[config.mk]
export PLATFORM = ihp-sg13g2
export DESIGN_NAME = prog_encoder
export DESIGN_NICKNAME = d
export VERILOG_FILES = /design/src/rtl/prog_encoder.sv
export SDC_FILE = /design/constraint.sdc
export NUM_CORES = 1
export LEC_CHECK = 0
export ABC_AREA = 0
export BUFFER_PORTS_ARGS = -buffer_cell sg13g2_buf_2
export CAP_MARGIN = 0
export CORE_MARGIN = 24
export CORE_UTILIZATION = 50
export CTS_BUF_LIST = sg13g2_buf_8
export DETAILED_ROUTE_END_ITERATION = 8
export PLACE_DENSITY_LB_ADDON = 0.25
export SLEW_MARGIN = 0
export SYNTH_ARGS = -nofsm -noshare
export SYNTH_HDL_FRONTEND = slang
export SYNTH_SLANG_ARGS = --single-unit
[constraint.sdc]
create_clock -name clk -period 0.95 [get_ports clk]
set_input_delay 0.0475 -clock clk [delete_from_list [all_inputs] [get_ports clk]]
set_output_delay 0.0475 -clock clk [all_outputs]
set_load 0.1 [all_outputs]
[src/rtl/prog_encoder.sv]
// Program loader/encoder: accepts instruction fields over valid/ready, packs them into
// the 16-bit control word and streams them sequentially into program memory.
module prog_encoder #(
    parameter int DEPTH = 1024,
    parameter int AW    = 10
) (
    input  logic          clk,
    input  logic          reset,
    input  logic          clr,
    input  logic          in_valid,
    output logic          in_ready,
    input  logic [1:0]    kind,
    input  logic [2:0]    alu_op,
    input  logic [1:0]    jcond,
    input  logic [3:0]    ra,
    input  logic [3:0]    rb,
    input  logic [3:0]    rd,
    input  logic [7:0]    imm,
    input  logic [9:0]    target,
    output logic          mem_we,
    output logic [AW-1:0] mem_addr,
    output logic [15:0]   mem_wd,
    output logic [AW:0]   count,
    output logic          full,
    output logic          err
);

    typedef enum logic [1:0] {
        IDLE  = 2'd0,
        WRITE = 2'd1,
        FULL  = 2'd2
    } state_t;

    localparam logic [AW:0] DEPTH_C = (AW+1)'(DEPTH);

    function automatic logic is_illegal(input logic [1:0] k, input logic [1:0] jc);
        logic bad;
        bad = 1'b0;
        case (k)
            2'b11:   bad = 1'b1;
            2'b10:   bad = (jc == 2'b11);
            default: bad = 1'b0;
        endcase
        return bad;
    endfunction

    function automatic logic [15:0] encode(
        input logic [1:0] k,
        input logic [2:0] op,
        input logic [1:0] jc,
        input logic [3:0] s1,
        input logic [3:0] s2,
        input logic [3:0] d,
        input logic [7:0] im,
        input logic [9:0] tgt
    );
        logic [15:0] w;
        w = 16'h0000;
        case (k)
            2'b00:   w = {1'b1, op, s1, s2, d};
            2'b01:   w = {4'b0000, im, d};
            2'b10:   w = {4'b0001, jc, tgt};
            default: w = 16'h0000;
        endcase
        return w;
    endfunction

    state_t        state_q, state_d;
    logic [AW-1:0] ptr_q, ptr_d;
    logic [AW:0]   count_q, count_d;
    logic          mem_we_q, mem_we_d;
    logic [AW-1:0] mem_addr_q, mem_addr_d;
    logic [15:0]   mem_wd_q, mem_wd_d;
    logic          full_q, full_d;
    logic          err_q, err_d;

    logic          in_ready_s;
    logic          accept_s;
    logic [AW:0]   count_inc_s;

    assign in_ready_s  = (state_q == IDLE) && !clr;
    assign accept_s    = in_valid && in_ready_s;
    assign count_inc_s = count_q + (AW+1)'(1);

    // Next-state logic: accept/encode in IDLE, commit pointer in WRITE, clr overrides increment.
    always_comb begin
        state_d    = state_q;
        ptr_d      = ptr_q;
        count_d    = count_q;
        mem_we_d   = 1'b0;
        mem_addr_d = mem_addr_q;
        mem_wd_d   = mem_wd_q;
        full_d     = full_q;
        err_d      = err_q;
        case (state_q)
            IDLE: begin
                if (clr) begin
                    ptr_d   = {AW{1'b0}};
                    count_d = {(AW+1){1'b0}};
                    err_d   = 1'b0;
                    full_d  = 1'b0;
                    state_d = IDLE;
                end else if (accept_s) begin
                    if (is_illegal(kind, jcond)) begin
                        err_d   = 1'b1;
                        state_d = IDLE;
                    end else begin
                        mem_we_d   = 1'b1;
                        mem_addr_d = ptr_q;
                        mem_wd_d   = encode(kind, alu_op, jcond, ra, rb, rd, imm, target);
                        state_d    = WRITE;
                    end
                end else begin
                    state_d = IDLE;
                end
            end
            WRITE: begin
                if (clr) begin
                    ptr_d   = {AW{1'b0}};
                    count_d = {(AW+1){1'b0}};
                    err_d   = 1'b0;
                    full_d  = 1'b0;
                    state_d = IDLE;
                end else begin
                    ptr_d   = ptr_q + AW'(1);
                    count_d = count_inc_s;
                    if (count_inc_s == DEPTH_C) begin
                        full_d  = 1'b1;
                        state_d = FULL;
                    end else begin
                        full_d  = 1'b0;
                        state_d = IDLE;
                    end
                end
            end
            FULL: begin
                if (clr) begin
                    ptr_d   = {AW{1'b0}};
                    count_d = {(AW+1){1'b0}};
                    err_d   = 1'b0;
                    full_d  = 1'b0;
                    state_d = IDLE;
                end else begin
                    state_d = FULL;
                end
            end
            default: begin
                state_d = IDLE;
            end
        endcase
    end

    // State and output registers with synchronous active-low reset.
    always_ff @(posedge clk) begin
        if (!reset) begin
            state_q    <= IDLE;
            ptr_q      <= {AW{1'b0}};
            count_q    <= {(AW+1){1'b0}};
            mem_we_q   <= 1'b0;
            mem_addr_q <= {AW{1'b0}};
            mem_wd_q   <= 16'h0000;
            full_q     <= 1'b0;
            err_q      <= 1'b0;
        end else begin
            state_q    <= state_d;
            ptr_q      <= ptr_d;
            count_q    <= count_d;
            mem_we_q   <= mem_we_d;
            mem_addr_q <= mem_addr_d;
            mem_wd_q   <= mem_wd_d;
            full_q     <= full_d;
            err_q      <= err_d;
        end
    end

    assign in_ready = in_ready_s;
    assign mem_we   = mem_we_q;
    assign mem_addr = mem_addr_q;
    assign mem_wd   = mem_wd_q;
    assign count    = count_q;
    assign full     = full_q;
    assign err      = err_q;

endmodule

# After elaboration in Yosys (flattened, before gate mapping)

Index checks and enable logic that the tools add are counted.

Add/subtract/negate cells: 2
Eq/ne operators: 11
Muxes and demuxes: 27
Bitwise logic cells: 5
Reduce and logical (&&, ||, !) cells: 13

Operators with widths:

| operator                                               | number |
|---|---|
| one-hot mux 16 bit (3 select lines)                    | 1 |
| 2-to-1 mux 11 bit                                      | 2 |
| one-hot mux 11 bit (2 select lines)                    | 1 |
| 2-to-1 mux 10 bit                                      | 2 |
| one-hot mux 10 bit (2 select lines)                    | 1 |
| adder 11 x 1 -> 11 bit (second input constant)         | 1 |
| == test 11 bit (second input constant)                 | 1 |
| 2-to-1 mux 1 bit                                       | 11 |
| adder 10 x 1 -> 10 bit (second input constant)         | 1 |
| 2-to-1 mux 2 bit                                       | 5 |
| == test 2 bit (second input constant)                  | 4 |
| AND reduction 4 bit                                    | 2 |
| one-hot mux 1 bit (2 select lines)                     | 3 |
| one-hot mux 2 bit (3 select lines)                     | 1 |
| inverter 1 bit                                         | 5 |
| == test 2 x 1 -> 1 bit (second input constant)         | 2 |
| logical NOT 2 bit                                      | 2 |
| inequality test 2 x 1 -> 1 bit (second input constant) | 2 |
| nonzero test 2 bit                                     | 2 |
| OR reduction 2 bit                                     | 2 |
| OR reduction 4 bit                                     | 1 |
| inequality test 3 x 2 -> 1 bit (second input constant) | 1 |
| inequality test 3 bit (second input constant)          | 1 |
| logical AND 1 bit                                      | 2 |
| other kinds (2)                                        | 2 |

Register bits: 52
Output and inout port bits: 41

# Longest topological paths before layout

Gate-level depths: netlist of the first run.

Depth in word-level cells: 10
Depth in mapped cells: 7

# Worst setup path before layout of the first run

Ideal clock, no wire load.

Kind: register to output
Start point: register state_q[0]
End point: output in_ready
Arrival time: 1208 ps
Required time: 902 ps
Path slack: -306 ps
Stages on the path, launching flop included: 3
Path buffers: 1
Cells stage by stage: dfrbpq_1 -> buf_8 -> nor3_1

Word-level cells in the longest chain between the ends: 2

RTL lines:

| element                | RTL line | RTL |
|---|---|---|
| from (decl)            | 68       | `state_t state_q, state_d;` |
| from (signal assigned) | 165      | `state_q <= state_d;` |
| logical NOT 2 bit      | 81       | `assign in_ready_s = (state_q == IDLE) && !clr;` |
| logical AND 1 bit      | 81       |  |
| to (decl)              | 11       | `output logic in_ready,` |

No other way between the ends.

# Worst setup path in the final report of the first run

Start point: register state_q[1]
End point: register ptr_q[7]

Word-level cells in the longest chain between the ends: 4

RTL lines:

| element                                                                               | RTL line | RTL |
|---|---|---|
| == test 2 bit / logical NOT 2 bit (equally long branches)                             | 95       | `case (state_q)` |
| OR reduction 2 bit (no line)                                                          | --       |  |
| inequality test 2 x 1 -> 1 bit (no line) / nonzero test 2 bit (equally long branches) | --       |  |
| AND reduction 2 bit (no line)                                                         | --       |  |
| to (signal assigned)                                                                  | 157      | `ptr_q <= {AW{1'b0}};` |
| to (signal assigned)                                                                  | 166      | `ptr_q <= ptr_d;` |
| to (decl)                                                                             | 69       | `logic [AW-1:0] ptr_q, ptr_d;` |

Several ways; a longest one is shown, not always the timed one.
A chain may end at the register's enable or synchronous reset.

==> results of run 1 <==
[final cells by class]
cell class	count	area (um^2)	area share
inverter	8	43.5	0.00570
clock inverter	7	38.1	0.00499
clock buffer	9	212	0.0278
timing repair buffer	169	1800	0.235
sequential	52	2580	0.338
tie	52	377	0.0494
multi-input combinational	246	2590	0.339
[per-stage QoR]
| stage | area, um^2 | hold slack (ns) | TNS [ns] | power [W] | setup WS (ns) |
|---|---|---|---|---|---|
| after CTS | 7200 | 0.0410 | -0.0159 | 0.00489 | -0.0141 |
| after floorplan | 5750 | 0.161 | -0.296 | 0.00339 | -0.0548 |
| after global placement | 6860 | 0.231 | -0.00101 | 0.00358 | -0.00101 |
| after global routing | 7630 | 0.0390 | -1.76 | 0.00511 | -0.111 |
| after detailed placement | 6860 | 0.234 | -0.330 | 0.00358 | -0.0608 |
| final | 7630 | 0.0523 | -0.124 | 0.00495 | -0.0527 |
[worst max-delay path: cells and delay by family, from the launching register on]
kind / cells / cell delay, ns
AND/OR/NAND/NOR: 3 / 0.39
buffers and inverters: 2 / 0.19
flip-flops: 1 / 0.19
AO/OA/AOI/OAI: 1 / 0.11
[repair_timing]
action                                  in CTS  in global routing
setup buffers                                6                 12
endpoints found under the setup margin      29                 50
gates resized for setup                      9                 46
pin swaps                                    7                 34
[layout by cell type (no fill, tap or decap), types with 10 or more instances in the layout]
cell      synthesis  layout
buf_2             7      99
tiehi             1      52
buf_1            15      46
a21oi_1          45      38
dfrbpq_1         52      35
o21ai_1          32      32
buf_8             3      26
nand3_1          22      22
nor3_1           29      20
dfrbpq_2          0      17
inv_1             8      15
a22oi_1          15      15
nand2_1          14      14
nor2_1           13      13
and3_1           14      13
nand3b_1         10      10
[how the worst max path moves through the flow]
stage                               end                   from
2_1_floorplan     count[9]$_SDFFE_PN0P_  count[0]$_SDFFE_PN0P_
3_3_place_gp      state_q[1]$_SDFF_PN0_  state_q[1]$_SDFF_PN0_
3_5_place_dp   mem_addr[3]$_SDFFE_PN0P_  state_q[0]$_SDFF_PN0_
4_1_cts        mem_addr[3]$_SDFFE_PN0P_  state_q[0]$_SDFF_PN0_
5_1_grt           state_q[1]$_SDFF_PN0_  state_q[1]$_SDFF_PN0_
6_report          ptr_q[7]$_SDFFE_PN0P_  state_q[1]$_SDFF_PN0_
[per-layer routing]
layer | GRT usage | routed length (um) | part of all wire | vias to the layer above
Metal5 | 0 | 0 | 0 | -
Metal4 | 0 | 628 | 0.047 | 0
Metal3 | 0.113 | 5590 | 0.42 | 118
Metal2 | 0.190 | 7100 | 0.53 | 1409
Metal1 | - | - | - | 1628
[cells by family after synthesis]
| group | synth area share |
|---|---|
| multiplexers | 0.0272 |
| flip-flops | 0.478 |
| other | 0.00136 |
| AND/OR/NAND/NOR | 0.260 |
| AO/OA/AOI/OAI | 0.172 |
| buffers and inverters | 0.0619 |
[flip-flops by register name (all words and copies together) (netlist names)]
signal / cells
err: 1
full: 1
count: 11
mem_addr: 10
mem_we: 1
state_q: 2
ptr_q: 10
mem_wd: 16
[power breakdown]
group,internal (W),switching (W)
Sequential,0.00301,0.0000148
Combinational,0.000246,0.000372
Clock,0.000720,0.000583
Total,0.00398,0.000971
==> flow_summary.yaml, run 1 <==
status:
  outcome: "complete, but fails checks"
  violations: "setup timing"
timing:
  fmax_mhz: 997
  tightest_slew_ns: 0.228
  final.period_utilization: 1.06
  hold_viol_final: 0
  rsz0062_at_grt: "yes"
  maxSlewViolCount: 0
  min_period_ns: 1.00
  setup_viol: 8
  setup_ws_ns: -0.0527
  drv_fanout: 0
  fin_skew_ns: 0.00537
  slew-limit-headroom: 0.909
pwr:
  peakVddDrop_v: 0.00780
  p_leak_nw: 211
  power.density_nw_per_um2: 649
setup_path:
  crit_type: "flip-flop to flip-flop"
  endpoint_kind: "flip-flop"
  reg2reg_to: "ptr_q[7]$_SDFFE_PN0P_"
  cp_max_fo: 4
  slowest_stage: "dfrbpq_2"
  max_stage_delay_ns: 0.19
  rr_worst_depth: 6
  rrSetupSlack_ns: -0.05
  crit_path_cell_trace: "or2_1 > nor2_2 > buf_2 > buf_1 > a21o_1 > and3_1"
  critical_path_required_ns: 1.01
  arrival_ns: 1.06
  crit_path_start_kind: "flip-flop"
  reg2reg_from: "state_q[1]$_SDFF_PN0_"
final_layout:
  num-nets-final: 579
  fill_cells: 449
  fin_cells: 543
  fin_util: 0.753
  layout-area-overhead-vs-synth_pct: 43.1
  n_antenna_cell: 0
  drive_gt1_frac: 0.319
cts:
  root_buffer: "buf_8"
  cts_tree: "built"
  clk_latency_ns: 0.18
  cts_made_buffers: 9
  path_clk_slew_ns: 0.03
  clockBufferDepth: 2
  ctsHoldBuffers: 0
  cts_htree_levels: 3
  clock-sinks: 52
placement:
  place_congestion: 0.578
  place_inst: 510
  dpl.hpwl_mm: 10.0
  io_buffers: 81
hold_path:
  min_path_cells: 3
  whs_endpoint: "mem_wd[13]$_SDFFE_PN0P_"
  min_from: "alu_op[1]"
  hold_class: "primary input to flip-flop"
job:
  maxCapViolCount: 0
routing:
  antenna_left: 0
  vias: 3155
  drc: 0
  first_pass_iters: 4
  vias_per_cell: 5.81
  wire_per_inst_um: 24.5
  wl_mm: 13.3
  first_iter_violations: 263
floorplan:
  die_h_um: 151
  taps: 0
  ios: 82
  core_area_um2: 10100
  die_area_um2: 22900
  start_util: 0.526
  fp.dieW_um: 151
  row_count: 26
synth:
  ys_seq_elements: 52
  synth_cells: 335
  yosysTopAreaCell: "dfrbpq_1"
  yosys-top-cells-area: "dfrbpq_1, a21oi_1, o21ai_1"
  yosysTopAreaCellShare: 0.478
  ys_seq_area_frac: 0.478
  synth-warning-count: 1
  synth_area_um2: 5330
  synth_common_cells: "dfrbpq_1, a21oi_1, o21ai_1"
  yosysMostFrequentCell: "dfrbpq_1"
  ys_types: 29
  post_synth.cell_area_avg_um2: 15.9
  ys.flop_type: "dfrbpq_1"
grt:
  grt_pass1_wl_mm: 19.6
  grt_max_degree: 9
  track_usage: 0.0736
  grt_overflow_total: 0
  antenna_found_initial: 0
  grt_pass1_vias: 3022
Power figures use the tool's default switching activity.
==> run 2, diff against run 1 <==
REMOVE_ABC_BUFFERS = 1   (was not set)
==> run 2 against run 1 <==
Effect of this change:
- the run still ends with setup timing unresolved
- sequential share of layout area fell by 0.053 points
- non-clock buffer count rose by 2
- wire length rose by 0.74%
- critical path depth did not move
- sequential power barely moved
- register-to-register slack improved by 0.03 ns
- flip-flop and latch count did not move
- power fell by 1.3%
- via count fell by 1.1%
- critical endpoint is now count[3]$_SDFFE_PN0P_
==> flow_summary.yaml, run 2 (synthesized netlist as in run 1, its figures left out) <==
cts:
  root_buffer: "buf_8"
  cts_htree_levels: 3
  cts_made_buffers: 9
  clockBufferDepth: 2
  clock-sinks: 52
  path_clk_slew_ns: 0.03
  ctsHoldBuffers: 0
  cts_tree: "built"
  clk_latency_ns: 0.18
timing:
  slew-limit-headroom: 0.907
  tightest_slew_ns: 0.234
  final.period_utilization: 1.02
  setup_tns_ns: -0.0426
  setup_ws_ns: -0.0237
  whs_ns: 0.0588
  setup_viol: 3
  hold_viol_final: 0
  min_period_ns: 0.974
  fin_skew_ns: 0.00520
  maxSlewViolCount: 0
  drv_fanout: 0
  fmax_mhz: 1030
  rsz0062_at_grt: "yes"
grt:
  grt_pass1_vias: 3134
  track_usage: 0.0755
  antenna_found_initial: 0
  grt_overflow_total: 0
  grt_pass1_wl_mm: 20.3
  grt_max_degree: 9
routing:
  first_iter_violations: 220
  vias: 3121
  wl_metal2_mm: 7.75
  antenna_left: 0
  drc: 0
  wire_per_inst_um: 24.7
  wl_mm: 13.4
  vias_per_cell: 5.76
  wl_metal3_mm: 5.08
  wl_metal4_um: 581
  first_pass_iters: 6
floorplan:
  fp.dieW_um: 151
  start_util: 0.526
  ios: 82
  taps: 0
  die_area_um2: 22900
  die_h_um: 151
  core_area_um2: 10100
  row_count: 26
setup_path:
  critical_path_required_ns: 1.00
  cp_max_fo: 8
  rr_worst_depth: 6
  arrival_ns: 1.02
  crit_type: "flip-flop to flip-flop"
  endpoint_kind: "flip-flop"
  crit_path_start_kind: "flip-flop"
final_layout:
  drive_gt1_frac: 0.306
  fin_util: 0.747
  layout_common_cells: "buf_2, tiehi, dfrbpq_1"
  final_common_cell: "buf_2"
  n_antenna_cell: 0
  largest_register_ffs: 16
  fin_cells: 542
  num-nets-final: 581
  layout-area-overhead-vs-synth_pct: 42.2
pwr:
  power.density_nw_per_um2: 644
  peakVddDrop_v: 0.0180
  total_power_w: 0.00489
  p_leak_nw: 208
hold_path:
  hold_class: "primary input to flip-flop"
  min_path_cells: 3
status:
  outcome: "complete, but fails checks"
  violations: "setup timing"
placement:
  dpl.hpwl_mm: 10.2
  place_inst: 515
  place_congestion: 0.496
  io_buffers: 81
job:
  maxCapViolCount: 0
-- run 2: cell types whose count changed in the layout (fill, tap and decap cells not counted), sizes merged --
cell	delta
buf	+2
inv	-3
-- run 2: layer usage --
layer / share of wire / vias to the layer above / GRT usage
Metal3: 0.38 / 107 / 0.103
Metal1: - / 1629 / -
Metal2: 0.58 / 1385 / 0.210
Metal4: 0.043 / 0 / 0.00116
Metal5: 0 / - / 0
-- run 2: cell type report --
cell class                      instances  area [um^2]
Inverter                                8         43.5
Sequential cell                        52         2560
Tie cell                               52          377
Clock inverter                          4         21.8
Multi-Input combinational cell        246         2610
Timing Repair Buffer                  171         1760
Fill cell                             474         2560
Clock buffer                            9          212
-- run 2: power breakdown --
group | total (W) | internal (W) | switching [W]
Clock | 0.00126 | 0.000710 | 0.000552
Sequential | 0.00302 | 0.00301 | 0.0000132
Combinational | 0.000598 | 0.000228 | 0.000370
Total | 0.00489 | 0.00395 | 0.000936
-- run 2: worst paths after layout --
kind                         start                 endpoint  slack [ns]
max reg2reg  state_q[1]$_SDFF_PN0_    count[3]$_SDFFE_PN0P_       -0.02
max          state_q[1]$_SDFF_PN0_    count[3]$_SDFFE_PN0P_       -0.02
min                      alu_op[1]  mem_wd[13]$_SDFFE_PN0P_        0.06
min reg2reg       err$_SDFFE_PN0P_         err$_SDFFE_PN0P_        0.29
-- run 2: worst max-delay path, cell delays in order (launching register included) --
cell and delay [ns]:
dfrbpq_2 0.19, or2_1 0.14, buf_4 0.11, buf_2 0.10, nor3_1 0.14, o21ai_1 0.09, a21oi_1 0.07
-- run 2: repair_timing --
| action | in CTS | in global routing |
|---|---|---|
| setup buffers | 4 | 10 |
| setup endpoints to repair | 17 | 42 |
| pin swaps | 6 | 33 |
| gates resized for setup | 4 | 56 |
-- run 2: through the flow --
step | setup slack [ns] | cell area (um^2)
global route | -0.0896 | 7580
finish | -0.0237 | 7580
CTS | -0.00274 | 7160
detailed placement | -0.0300 | 6870
floorplan | -0.304 | 5420
global placement | 0.00943 | 6870
==> run 3, diff against run 2 <==
BUFFER_PORTS_ARGS = -buffer_cell sg13g2_buf_4   (was -buffer_cell sg13g2_buf_2)
CORE_UTILIZATION = 55   (was 50)
PLACE_DENSITY = 0.89   (was not set)
PLACE_DENSITY_LB_ADDON = not set   (was 0.25)
clock period = 0.9 ns   (was 0.95 ns; I/O delays follow)
==> run 3 against run 2 <==
Effect of this change:
- the flow still finishes with violations (setup timing)
- critical path depth did not move
- cell count rose by 2.2%
- critical endpoint is now count[5]$_SDFFE_PN0P_
- non-clock buffer count rose by 12
- hold slack improved by 0.0024 ns
- setup slack got worse by 0.17 ns
- power rose by 9.0%
- largest cell class unchanged
- highest routed layer is now Metal5
- combinational power rose by 28%
- utilization rose by 15 points
- register-to-register slack got worse by 0.17 ns
- wire length rose by 38%
==> flow_summary.yaml, run 3 (synthesized netlist as in run 1, its figures left out) <==
routing:
  vias_per_cell: 7.00
  wl_mm: 18.5
  antenna_left: 0
  first_pass_iters: 4
  first_iter_violations: 504
  vias: 3878
  drc: 0
  wire_per_inst_um: 33.4
final_layout:
  fin_util: 0.895
  largest_register_ffs: 16
  n_antenna_cell: 0
  fin_area_um2: 8320
  drive_gt1_frac: 0.343
  multiInputGateArea_um2: 2750
  final_common_cell: "buf_4"
  num-nets-final: 593
  layout-area-overhead-vs-synth_pct: 56.0
  fill_cells: 239
  layout_common_cells: "buf_4, buf_1, tiehi"
  seq_area_um2: 2570
placement:
  place_ws_ns: -0.0794
  dpl.hpwl_mm: 10.8
  place_congestion: 0.506
  io_buffers: 81
  dpl_cell_area_um2: 7410
setup_path:
  crit_family: "compound AO/OA/AOI/OAI gates"
  crit_path_cell_trace: "buf_1 > nor2b_2 > nor2_2 > buf_1 > a22oi_1 > a221oi_1"
  crit_path_start_kind: "flip-flop"
  slowest_stage: "dfrbpq_2"
  arrival_ns: 1.12
  endpoint_kind: "flip-flop"
  crit_cells: 6
  path_buf_inv: 2
  critical_path_required_ns: 0.93
  max_stage_delay_ns: 0.21
  cp_max_fo: 5
  crit_top_cell: "buf_1"
  rr_worst_depth: 6
  crit_type: "flip-flop to flip-flop"
timing:
  setup_ws_ns: -0.193
  slew-limit-headroom: 0.878
  rsz0062_at_grt: "yes"
  final.period_utilization: 1.21
  drv_fanout: 0
  maxSlewViolCount: 0
  setup_viol: 48
  tightest_slew_ns: 0.305
  fin_skew_ns: 0.00504
  whs_ns: 0.0612
  fmax_mhz: 915
  hold_viol_final: 0
  min_period_ns: 1.09
cts:
  ctsHoldBuffers: 0
  path_clk_slew_ns: 0.03
  clock-sinks: 52
  clockBufferDepth: 2
  cts_made_buffers: 9
  root_buffer: "buf_8"
  clk_latency_ns: 0.18
  cts_tree: "built"
  cts_htree_levels: 3
grt:
  grt_pass1_wl_mm: 23.2
  grt_max_degree: 9
  antenna_found_initial: 0
  grt_pass1_vias: 3371
  grt_overflow_total: 0
  track_usage: 0.0951
pwr:
  power.density_nw_per_um2: 640
  p_leak_nw: 149
  total_power_w: 0.00532
  peakVddDrop_v: 0.00781
floorplan:
  fp.dieW_um: 146
  die_area_um2: 21500
  die_h_um: 146
  core_area_um2: 9300
  taps: 0
  row_count: 25
  start_util: 0.573
  ios: 82
hold_path:
  min_path_cells: 3
  hold_class: "primary input to flip-flop"
status:
  violations: "setup timing"
  outcome: "complete, but fails checks"
job:
  maxCapViolCount: 0
==> run 3: path summary, 6_finish.rpt <==
| kind | endpoint | slack [ns] | from |
|---|---|---|---|
| max | count[5]$_SDFFE_PN0P_ | -0.19 | state_q[1]$_SDFF_PN0_ |
| min | mem_wd[13]$_SDFFE_PN0P_ | 0.06 | alu_op[1] |
| max reg2reg | count[5]$_SDFFE_PN0P_ | -0.19 | state_q[1]$_SDFF_PN0_ |
| min reg2reg | mem_wd[0]$_SDFFE_PN0P_ | 0.30 | mem_wd[0]$_SDFFE_PN0P_ |
==> run 3: routing by layer <==
metal | routed length [um] | global-route usage | vias up | part of all wire
Metal2 | 9670 | 0.282 | 1839 | 0.52
Metal3 | 6340 | 0.116 | 371 | 0.34
Metal4 | 2490 | 0.00341 | 10 | 0.13
Metal5 | 41 | 0 | - | 0.0022
Metal1 | - | - | 1658 | -
==> run 3: layout make-up <==
type / instances / share of cell area
clock buffers: 9 / 0.0255
clock inverters: 4 / 0.00262
inverters: 8 / 0.00523
flip-flops and latches: 52 / 0.308
repair buffers: 183 / 0.283
multi-input cells: 246 / 0.330
tie cells: 52 / 0.0454
==> run 3: worst reg2reg max path, delay by kind of cell, from the launching register on <==
kind	cells	stage delay [ns]
AOI/OAI and AO/OA	2	0.29
DFF	1	0.21
buffers and inverters	2	0.23
and+or+nand+nor	2	0.21
==> run 3: power by group <==
part	total, W	switching [W]	internal [W]
sequential	0.00320	0.0000191	0.00318
combinational	0.000766	0.000446	0.000320
clock	0.00136	0.000608	0.000750
total	0.00532	0.00107	0.00425
==> run 3: what timing repair did <==
action	CTS	global route
pin swaps	29	34
resized for setup	36	48
setup buffers	7	10
setup endpoints to repair	48	50
==> run 3: per-stage QoR <==
step,instances,setup TNS (ns)
after floorplan,358,-11.34
after global placement,525,-0.244
after detailed placement,525,-1.30
after CTS,545,-0.563
after global routing,554,-6.07
final,554,-3.69
